===== src/rtl/muldiv_ctrl.sv =====
// HI/LO sequencer: MULT via the external registered multiplier,
// signed DIV via an internal restoring divider.
module muldiv_ctrl #(
    parameter int WIDTH     = 32,
    parameter int DIV_ITERS = 32
) (
    input  logic             clock,
    input  logic             reset,
    input  logic             start,
    input  logic             op,
    input  logic [WIDTH-1:0] a,
    input  logic [WIDTH-1:0] b,
    output logic [WIDTH-1:0] mult_a,
    output logic [WIDTH-1:0] mult_b,
    input  logic [WIDTH-1:0] mult_hi,
    input  logic [WIDTH-1:0] mult_low,
    output logic             busy,
    output logic             done,
    output logic             div_zero,
    output logic [WIDTH-1:0] hi,
    output logic [WIDTH-1:0] lo
);

    localparam int CW = $clog2(DIV_ITERS);

    typedef enum logic [2:0] {
        IDLE,
        M_WAIT,
        M_WRITE,
        D_PREP,
        D_ITER,
        D_FIX,
        DONE
    } state_t;

    state_t           state_q, state_d;
    logic [WIDTH-1:0] a_q, a_d;
    logic [WIDTH-1:0] b_q, b_d;
    logic [WIDTH-1:0] hi_q, hi_d;
    logic [WIDTH-1:0] lo_q, lo_d;
    logic [WIDTH:0]   rem_q, rem_d;
    logic [WIDTH-1:0] quot_q, quot_d;
    logic [WIDTH:0]   dvsr_q, dvsr_d;
    logic [CW-1:0]    cnt_q, cnt_d;
    logic             q_neg_q, q_neg_d;
    logic             r_neg_q, r_neg_d;
    logic             dz_q, dz_d;

    logic [WIDTH-1:0] a_mag;
    logic [WIDTH:0]   b_mag;
    logic [WIDTH+1:0] rem_sh;
    logic [WIDTH+1:0] trial;

    // An unsigned 32-bit magnitude already holds |-2^31| exactly.
    assign a_mag  = a_q[WIDTH-1] ? -a_q : a_q;
    assign b_mag  = b_q[WIDTH-1] ? -{1'b1, b_q} : {1'b0, b_q};
    assign rem_sh = {rem_q, quot_q[WIDTH-1]};
    assign trial  = rem_sh - {1'b0, dvsr_q};

    always_ff @(posedge clock) begin
        if (!reset) begin
            state_q <= IDLE;
            a_q     <= '0;
            b_q     <= '0;
            hi_q    <= '0;
            lo_q    <= '0;
            rem_q   <= '0;
            quot_q  <= '0;
            dvsr_q  <= '0;
            cnt_q   <= '0;
            q_neg_q <= 1'b0;
            r_neg_q <= 1'b0;
            dz_q    <= 1'b0;
        end else begin
            state_q <= state_d;
            a_q     <= a_d;
            b_q     <= b_d;
            hi_q    <= hi_d;
            lo_q    <= lo_d;
            rem_q   <= rem_d;
            quot_q  <= quot_d;
            dvsr_q  <= dvsr_d;
            cnt_q   <= cnt_d;
            q_neg_q <= q_neg_d;
            r_neg_q <= r_neg_d;
            dz_q    <= dz_d;
        end
    end

    always_comb begin
        state_d = state_q;
        a_d     = a_q;
        b_d     = b_q;
        hi_d    = hi_q;
        lo_d    = lo_q;
        rem_d   = rem_q;
        quot_d  = quot_q;
        dvsr_d  = dvsr_q;
        cnt_d   = cnt_q;
        q_neg_d = q_neg_q;
        r_neg_d = r_neg_q;
        dz_d    = dz_q;

        unique case (state_q)
            IDLE, DONE: begin
                dz_d = 1'b0;
                if (start) begin
                    a_d     = a;
                    b_d     = b;
                    state_d = op ? D_PREP : M_WAIT;
                end else begin
                    state_d = IDLE;
                end
            end
            M_WAIT: begin
                state_d = M_WRITE;
            end
            M_WRITE: begin
                hi_d    = mult_hi;
                lo_d    = mult_low;
                state_d = DONE;
            end
            D_PREP: begin
                if (b_q == '0) begin
                    dz_d    = 1'b1;
                    state_d = DONE;
                end else begin
                    quot_d  = a_mag;
                    dvsr_d  = b_mag;
                    rem_d   = '0;
                    q_neg_d = a_q[WIDTH-1] ^ b_q[WIDTH-1];
                    r_neg_d = a_q[WIDTH-1];
                    cnt_d   = '0;
                    state_d = D_ITER;
                end
            end
            D_ITER: begin
                if (!trial[WIDTH+1]) begin
                    rem_d  = trial[WIDTH:0];
                    quot_d = {quot_q[WIDTH-2:0], 1'b1};
                end else begin
                    rem_d  = rem_sh[WIDTH:0];
                    quot_d = {quot_q[WIDTH-2:0], 1'b0};
                end
                cnt_d = cnt_q + CW'(1);
                if (cnt_q == CW'(DIV_ITERS - 1)) begin
                    state_d = D_FIX;
                end
            end
            D_FIX: begin
                lo_d    = q_neg_q ? -quot_q : quot_q;
                hi_d    = r_neg_q ? -rem_q[WIDTH-1:0]
                                  : rem_q[WIDTH-1:0];
                state_d = DONE;
            end
            default: begin
                state_d = IDLE;
            end
        endcase
    end

    assign mult_a   = a_q;
    assign mult_b   = b_q;
    assign hi       = hi_q;
    assign lo       = lo_q;
    assign busy     = (state_q != IDLE) && (state_q != DONE);
    assign done     = (state_q == DONE);
    assign div_zero = (state_q == DONE) && dz_q;

endmodule


===== config.mk =====
export PLATFORM = ihp-sg13g2
export DESIGN_NAME = muldiv_ctrl
export DESIGN_NICKNAME = d
export VERILOG_FILES = /design/src/rtl/muldiv_ctrl.sv
export SDC_FILE = /design/constraint.sdc
export NUM_CORES = 1
export LEC_CHECK = 0
export ABC_CLOCK_PERIOD_IN_PS = 3000
export BUFFER_PORTS_ARGS = -buffer_cell sg13g2_buf_4
export CAP_MARGIN = 5
export CORE_MARGIN = 22
export CORE_UTILIZATION = 59
export CTS_CLUSTER_DIAMETER = 200
export DETAILED_ROUTE_END_ITERATION = 8
export GPL_ROUTABILITY_DRIVEN = 0
export HOLD_SLACK_MARGIN = 0.15
export PLACE_DENSITY = 0.86
export SLEW_MARGIN = 40
export SYNTH_ARGS = -nofsm -noshare
export SYNTH_HDL_FRONTEND = slang
export SYNTH_SLANG_ARGS = --single-unit

===== constraint.sdc =====
create_clock -name clock -period 3 [get_ports clock]
set_input_delay 0.3 -clock clock [delete_from_list [all_inputs] [get_ports clock]]
set_output_delay 0.3 -clock clock [all_outputs]
set_load 0.005 [all_outputs]

==> results.md, run 1 <==
* Worst Setup End Kind: register
* Reg2reg start: mult_b[0]
* Yosys top cell by area: dfrbpq_1
* RSZ-0062 raised after global routing: false
* Worst-path maximum fanout at 8
* Multi-input logic area at 14500 µm²
* Reg2reg setup slack at 0.26 ns
* Synth cell types at 38
* Largest net degree at the start of global routing at 9
* Well tap count at 0
* DR vias at 14792
* Floorplan row count at 58
* Crit path required time at 3.17 ns
* Hold_ws at 0.182 ns
* Critical path arrival at 2.91 ns
* H-tree levels at 3
* Pwr per Cell Area at 297 nW/µm²
* Die Ht at 266 µm
* Worst Max-Slew Pin Slew at 0.446 ns
* Slew Limit Fails at 0
* Final HPWL DP at 53.9 mm
* Max-Cap Viols at 0
* Total global-route track usage at 0.120
* Syn_area_per_cell at 14.4 µm²
* Max stage delay on crit path at 0.29 ns
* Reg2reg end: quot_q[18]
* Fillers at 2182
* CTS Root Cell: buf_8
* Placed Cells at 2419
* WL/cell at 26.4 µm
* Max Clk Rate at 365 MHz
* Core ar. at 48500 µm²
* Register Area at 11600 µm²
* Critical path class: register to register
* Final Hold Viols at 0
* Yosys warns at 1
* Port bufs at 262
* Leakage Power at 1.09 µW
* Nets at 2598
* Top post-synthesis cells by area: dfrbpq_1 40%, xnor2_1 7.3%, o21ai_1 5.7%, buf_1 5.5%, a21oi_1 5.3%
* Hold Path Class: input port to register
* CP max-delay cell: or4_1
* Crit path launch type: register
* Worst-path clk slew at 0.03 ns
* Worst Setup SP: mult_b[0]
* Syn Inst Count at 2015
* Top-count cell post-synth: dfrbpq_1
* Final Non-Filler Cells at 2467
* Die Wd at 266 µm
* Top-area cell type share of the netlist area at 0.398
* Share of cells above drive strength 1 at 0.151
* Cell family with most CP delay: simple AND/OR/NAND/NOR gates
* Io pins at 263
* Prevailing post-synth register cell: dfrbpq_1
* Tmin final at 2.74 ns
* Cell count along the critical path at 12
* Cell Area, Synth at 29000 µm²
* Status: finished clean
* Critical-path cell list: or4_1 > or4_1 > nor4_2 > and4_1 > nand4_1 > nor4_2 > nor2b_2 > nor2_2 > buf_2 > buf_1 > nand2_1 > a21oi_1
* Detail Route Antenna Nets at 0
* Diodes inserted at 0
* Commonest cells in the netlist: 236 x dfrbpq_1, 220 x buf_1, 183 x o21ai_1, 173 x nor2_1, 169 x a21oi_1
* Post-synthesis sequential area ratio at 0.398
* CTS tree: built
* DR iter-0 viols at 905
* Setup TNS at 0 ns
* Max-fanout violation count at 0
* Critical Path End: quot_q[18]
* CTS Buf Count at 39
* Layout Utilization at 0.722
* Cells on worst reg2reg path at 12
* Grt total ovfl at 0
* Setup violations, final at 0
* Die Area at 70600 µm²
* Initial Util at 0.598
* Period Utilization, post-route at 0.914
* Worst slew margin at 0.822
* Initial antenna violation count at 0
* Vias in the first global route at 14744
* Max Clock Skew at 0.00793 ns
* DR vias/cell at 6.00
* CTS Buffer Depth at 3
* First-pass DRT Iterations at 4
* Worst path bufs/invs at 2
* IR Drop Worst-Case VDD at 7.77 mV
* DRC Markers at 0
* Global-route wire length before repair at 100 mm
* Clock Latency Late Sink at 0.29 ns
* CTS Sinks at 236
* Seq cells post-synth at 236
* Area Growth Syn to Fin at 20.7%
* Final WL at 65.1 mm
## placed cells by master (no fill, tap or decap), drive strengths merged, types with 24 or more instances in the layout
master and instances:
nand2 189, xnor2 146, buf 497, nor2b 104, o21ai 183, nand2b 56, a221oi 71, inv 42
a21oi 172, nor3 132, a22oi 37, xor2 30, dfrbpq 236, nand3 25, or2 24, nor2 176
tiehi 236
## how the worst min path moves through the flow
stage,depth (start not counted),to,start
after global placement,1,cnt_q[4],cnt_q[4]
after CTS,3,mult_a[16],a[16]
after floorplan,1,cnt_q[4],cnt_q[4]
after global routing,3,mult_a[10],a[10]
final,3,mult_a[25],a[25]
after detailed placement,1,cnt_q[4],cnt_q[4]
## tightest hold or removal path, cell delays in order
cell and delay (ns):
buf_4 0.06, nand2_1 0.03, a21oi_1 0.05
## cell type report
cell class              instances  area share
multi-input cells            1450       0.415
flip-flops and latches        236       0.330
repair buffers                462       0.152
tie cells                     236      0.0489
clock buffers                  41      0.0475
inverters                      41     0.00637
clock inverters                 1    0.000311
## repair_timing
item | 4_1_cts | 5_1_grt
endpoints found under the hold margin | 1 | 5
gates resized for setup | 0 | 0
hold buffers | 1 | 5
setup buffers | 0 | 0
## through the flow
stage	power, µW	setup WS, ns	area [µm²]
2_1_floorplan	7040	0.789	30700
3_3_place_gp	7560	0.429	33200
3_5_place_dp	7680	0.292	33200
4_1_cts	10400	0.276	34900
5_1_grt	10800	0.0503	35000
6_report	10400	0.259	35000
## kinds of logic (layout without fill, tap and decap cells)
| group | after synthesis | count (layout) | synth area share |
|---|---|---|---|
| other cells | 1 | 236 | 0.000250 |
| simple gates | 796 | 796 | 0.244 |
| buf+inv | 328 | 545 | 0.101 |
| mux | 8 | 8 | 0.00500 |
| flops | 236 | 236 | 0.398 |
| compound gates | 470 | 470 | 0.164 |
| xor+xnor | 176 | 176 | 0.0880 |
## sequential cells by signal (all words and copies together), names as in the netlist
signal / count
lo: 32
q_neg_q: 1
state_q: 3
dz_q: 1
dvsr_q: 32
rem_q: 33
mult_b: 32
mult_a: 32
r_neg_q: 1
cnt_q: 5
hi: 32
quot_q: 32
## routing by layer
metal | vias to the layer above | track usage | routed length (µm)
Metal1 | 7617 | - | -
Metal4 | 0 | 0.000311 | 2150
Metal3 | 433 | 0.206 | 32100
Metal2 | 6742 | 0.281 | 30900
Metal5 | - | 0 | 0
## power breakdown
group | total [µW] | internal [µW] | switching [µW]
Sequential | 4800 | 4600 | 194
Combinational | 2920 | 1230 | 1690
Clock | 2690 | 1770 | 917
Note: power is estimated with default switching activity, not from simulation.
==> run 2, diff against run 1 <==
Settings changed: CORE_UTILIZATION 59 to 60, CTS_BUF_LIST from default to sg13g2_buf_2, PLACE_DENSITY 0.86 to 0.87.
==> results.md, run 2 (synthesis results as in run 1) <==
* Status: finished clean
* Initial antenna violation count at 0
* Floorplan row count at 58
* Hold depth at 1
* Initial Util at 0.602
* CTS Buf Count at 39
* CTS tree: built
* Worst Setup End Kind: register
* Setup violations, final at 0
* IR Drop Worst-Case VDD at 4.99 mV
* DR vias at 15837
* Hold Path End: cnt_q[4]
* Share of cells above drive strength 1 at 0.145
* Hold_ws at 0.324 ns
* Crit path required time at 3.31 ns
* Worst Max-Slew Pin Slew at 0.397 ns
* Critical path arrival at 3.03 ns
* Max-Cap Viols at 0
* Die Area at 69700 µm²
* Min-Delay Startpoint: cnt_q[4]
* Pwr per Cell Area at 245 nW/µm²
* DR vias/cell at 6.12
* Diodes inserted at 0
* Global-route wire length before repair at 108 mm
* Setup TNS at 0 ns
* Reg2reg start: mult_b[0]
* CTS Sinks at 236
* Hold Path Class: register to register
* DR iter-0 viols at 1216
* Critical path class: register to register
* Most common cell after layout, fill and taps aside: buf_4
* Final Hold Viols at 0
* Reg with most FFs: rem_q
* Worst slew margin at 0.842
* WL/cell at 27.4 µm
* Fillers at 2097
* Final WL at 70.9 mm
* Max-fanout violation count at 0
* First-pass DRT Iterations at 5
* Worst-path clk slew at 0.09 ns
* Leakage Power at 1.03 µW
* CTS Root Cell: buf_2
* Final HPWL DP at 54.0 mm
* Die Ht at 264 µm
* CTS Buffer Depth at 3
* Area Growth Syn to Fin at 23.3%
* RSZ-0062 raised after global routing: false
* Clock Latency Late Sink at 0.46 ns
* Detail Route Antenna Nets at 0
* Tmin final at 2.73 ns
* Max FFs per register at 33
* Post-CTS Resized at 0
* Layout Utilization at 0.742
* Most frequent cells in the layout: 262 x buf_4, 236 x dfrbpq_1, 236 x tiehi, 183 x o21ai_1, 183 x buf_1
* Placed Cells at 2415
* DRC Markers at 0
* Port bufs at 262
* Io pins at 263
* Max Clock Skew at 0.0485 ns
* Max Clk Rate at 366 MHz
* H-tree levels at 3
* Register Area at 11600 µm²
* Final Non-Filler Cells at 2588
* Nets at 2719
* Worst-path maximum fanout at 8
* Multi-input logic area at 14500 µm²
* Total global-route track usage at 0.131
* Period Utilization, post-route at 0.910
* Reg2reg end: rem_q[19]
* Slew Limit Fails at 0
* Vias in the first global route at 15681
* Reg2reg setup slack at 0.27 ns
* Core ar. at 48200 µm²
* Cells on worst reg2reg path at 11
* Die Wd at 264 µm
* Well tap count at 0
* Largest net degree at the start of global routing at 9
* Worst Setup SP: mult_b[0]
* Grt total ovfl at 0
* Crit path launch type: register
## run 2: per-stage QoR
step / setup WS [ns] / instance area, µm² / total power, µW
2_1_floorplan: 0.789 / 30700 / 7040
3_3_place_gp: 0.423 / 33200 / 7570
3_5_place_dp: 0.341 / 33200 / 7690
4_1_cts: 0.286 / 35600 / 8650
5_1_grt: 0.0688 / 35800 / 9140
6_report: 0.271 / 35800 / 8770
## run 2: critical path: stages (launching register included)
cell	delay [ns]
dfrbpq_1	0.26
or4_1	0.27
or4_1	0.21
nor4_2	0.18
and4_1	0.28
nand4_1	0.21
nor4_2	0.26
nor2b_2	0.17
nor3_2	0.34
buf_1	0.24
a22oi_1	0.11
nand4_1	0.06
## run 2: report_power, final
group	internal, µW	switching, µW
combinational	1310	1770
sequential	4530	197
clock	277	690
## run 2: timing repair
action / in CTS / in global routing
endpoints found under the hold margin: 125 / 10
setup buffers: 0 / 0
hold buffers: 121 / 10
## run 2: worst max path at each step
stage | end | slack, ns | depth (start not counted)
2_1_floorplan | rem_q[8] | 0.79 | 18
3_3_place_gp | rem_q[19] | 0.42 | 11
3_5_place_dp | rem_q[19] | 0.34 | 11
4_1_cts | rem_q[19] | 0.29 | 11
5_1_grt | rem_q[19] | 0.07 | 11
6_report | rem_q[19] | 0.27 | 11
## run 2: area by class of cell
cell class                      instances  share of cell area
Clock inverter                          1            0.000304
Tie cell                              236              0.0479
Multi-Input combinational cell       1450               0.406
Clock buffer                           41              0.0104
Sequential cell                       236               0.323
Inverter                               41             0.00624
Timing Repair Buffer                  583               0.206
## run 2: layer usage
layer   vias up  wire length, µm  GRT usage
Metal3      712            33100      0.216
Metal2     7264            33500      0.310
Metal1     7847                -          -
Metal4       14             4330    0.00815
Metal5        -               80          0
==> run 3, diff against run 2 <==
Settings changed: ABC_CLOCK_PERIOD_IN_PS 3000 to 2700, CORE_UTILIZATION 60 to 35, PLACE_DENSITY 0.87 to 0.56.
Clock period 3 ns to 2.7 ns, I/O delays scaled along.
==> results.md, run 3 (synthesis results as in run 1) <==
* Final WL at 71.7 mm
* CTS Buf Count at 39
* CTS tree: built
* DRC Markers at 0
* Worst-path clk slew at 0.10 ns
* Fillers at 4986
* Period Utilization, post-route at 0.909
* Post-CTS Resized at 0
* Worst-path maximum fanout at 8
* Most common cell after layout, fill and taps aside: buf_4
* Max Clk Rate at 407 MHz
* WL/cell at 27.5 µm
* Floorplan row count at 75
* Largest net degree at the start of global routing at 9
* Pwr per Cell Area at 272 nW/µm²
* Metal4 wire length at 1.27 mm
* Most frequent cells in the layout: 263 x buf_4, 236 x dfrbpq_1, 236 x tiehi, 198 x buf_1, 183 x o21ai_1
* Crit path required time at 3.06 ns
* CTS Buffer Depth at 3
* Io pins at 263
* DR vias at 14884
* Grt total ovfl at 0
* Total global-route track usage at 0.0835
* CP max-delay cell: and4_1
* H-tree levels at 3
* Worst path bufs/invs at 4
* DR vias/cell at 5.71
* Worst Setup End Kind: register
* Clock Latency Late Sink at 0.51 ns
* DR WL Metal3 at 36.7 mm
* Max-Cap Viols at 0
* CTS Root Cell: buf_2
* Tmin final at 2.45 ns
* Die Area at 110000 µm²
* Max stage delay on crit path at 0.28 ns
* IR Drop Worst-Case VDD at 8.19 mV
* Final HPWL DP at 58.5 mm
* RSZ-0062 raised after global routing: false
* Critical path arrival at 2.82 ns
* Critical-path cell list: or4_1 > or4_1 > nor4_2 > and4_1 > nand4_1 > nor4_2 > buf_2 > nor2b_2 > buf_1 > buf_1 > buf_1 > a22oi_1 > a21oi_1
* Cell family with most CP delay: simple AND/OR/NAND/NOR gates
* Die Ht at 332 µm
* Crit path launch type: register
* Diodes inserted at 0
* Leakage Power at 3.04 µW
* Critical path class: register to register
* DR iter-0 viols at 694
* Initial antenna violation count at 1
* Max Clock Skew at 0.0613 ns
* Metal2 WL at 33.7 mm
* First-pass DRT Iterations at 7
* Slew Limit Fails at 0
* Status: finished clean
* Core ar. at 81500 µm²
* CTS Sinks at 236
* Initial Util at 0.356
* Setup violations, final at 0
* Setup TNS at 0 ns
* Area Growth Syn to Fin at 23.8%
* Max FFs per register at 33
* Reg with most FFs: rem_q
* Hold_ws at 0.229 ns
* Final Hold Viols at 0
* Nets at 2739
* Worst Max-Slew Pin Slew at 0.647 ns
* Port bufs at 262
* Share of cells above drive strength 1 at 0.145
* Die Wd at 332 µm
* Worst slew margin at 0.742
* Cell repeated most along the worst path: buf_1
* Max-fanout violation count at 0
* Reg2reg setup slack at 0.25 ns
* Well tap count at 0
* Global-route wire length before repair at 109 mm
* Vias in the first global route at 15588
* Hold Path Class: input port to register
* Detail Route Antenna Nets at 0
==> run 3: layout make-up <==
type	count	area, µm²	area share
inverter	41	223	0.00621
clock buffer	41	372	0.0103
clock inverter	1	10.9	0.000303
sequential	236	11600	0.322
timing repair buffer	603	7530	0.210
multi-input combinational	1450	14500	0.404
tie	236	1710	0.0477
==> run 3: report_power, final <==
part / switching, µW / internal [µW]
logic: 1920 / 1510
registers: 214 / 5030
clock network: 806 / 308
total: 2940 / 6840
==> run 3: worst min-delay path, stage by stage <==
cell	delay (ns)
buf_4	0.07
inv_1	0.04
nor2_1	0.14
nand2_1	0.08
a21oi_1	0.06
==> run 3: per-stage QoR <==
step | instance area [µm²] | worst slack (ns) | std cells | util | power (µW)
floorplan | 30700 | 0.489 | 2250 | - | 7830
global placement | 33400 | 0.234 | 2432 | 0.410 | 8600
detailed placement | 33400 | 0.128 | 2432 | 0.410 | 8660
CTS | 35900 | 0.107 | 2606 | 0.441 | 9820
global route | 35900 | 0.0253 | 2608 | 0.441 | 10300
finish | 35900 | 0.245 | 2608 | 0.441 | 9790
==> run 3: final timing paths <==
path | startpoint | endpoint | depth (start not counted)
max | mult_b[0] | quot_q[16] | 13
min | start | mult_a[3] | 5
max reg2reg | mult_b[0] | quot_q[16] | 13
min reg2reg | cnt_q[4] | cnt_q[4] | 1
==> run 3: routing by layer <==
metal,GRT usage,share of wire
Metal5,0,0.00050
Metal4,0.000307,0.018
Metal3,0.155,0.51
Metal2,0.181,0.47
==> run 3: repair_timing <==
action	in CTS	in global routing
endpoints found under the hold margin	133	0
setup buffers	0	2
hold buffers	132	0
endpoints found under the setup margin	0	12
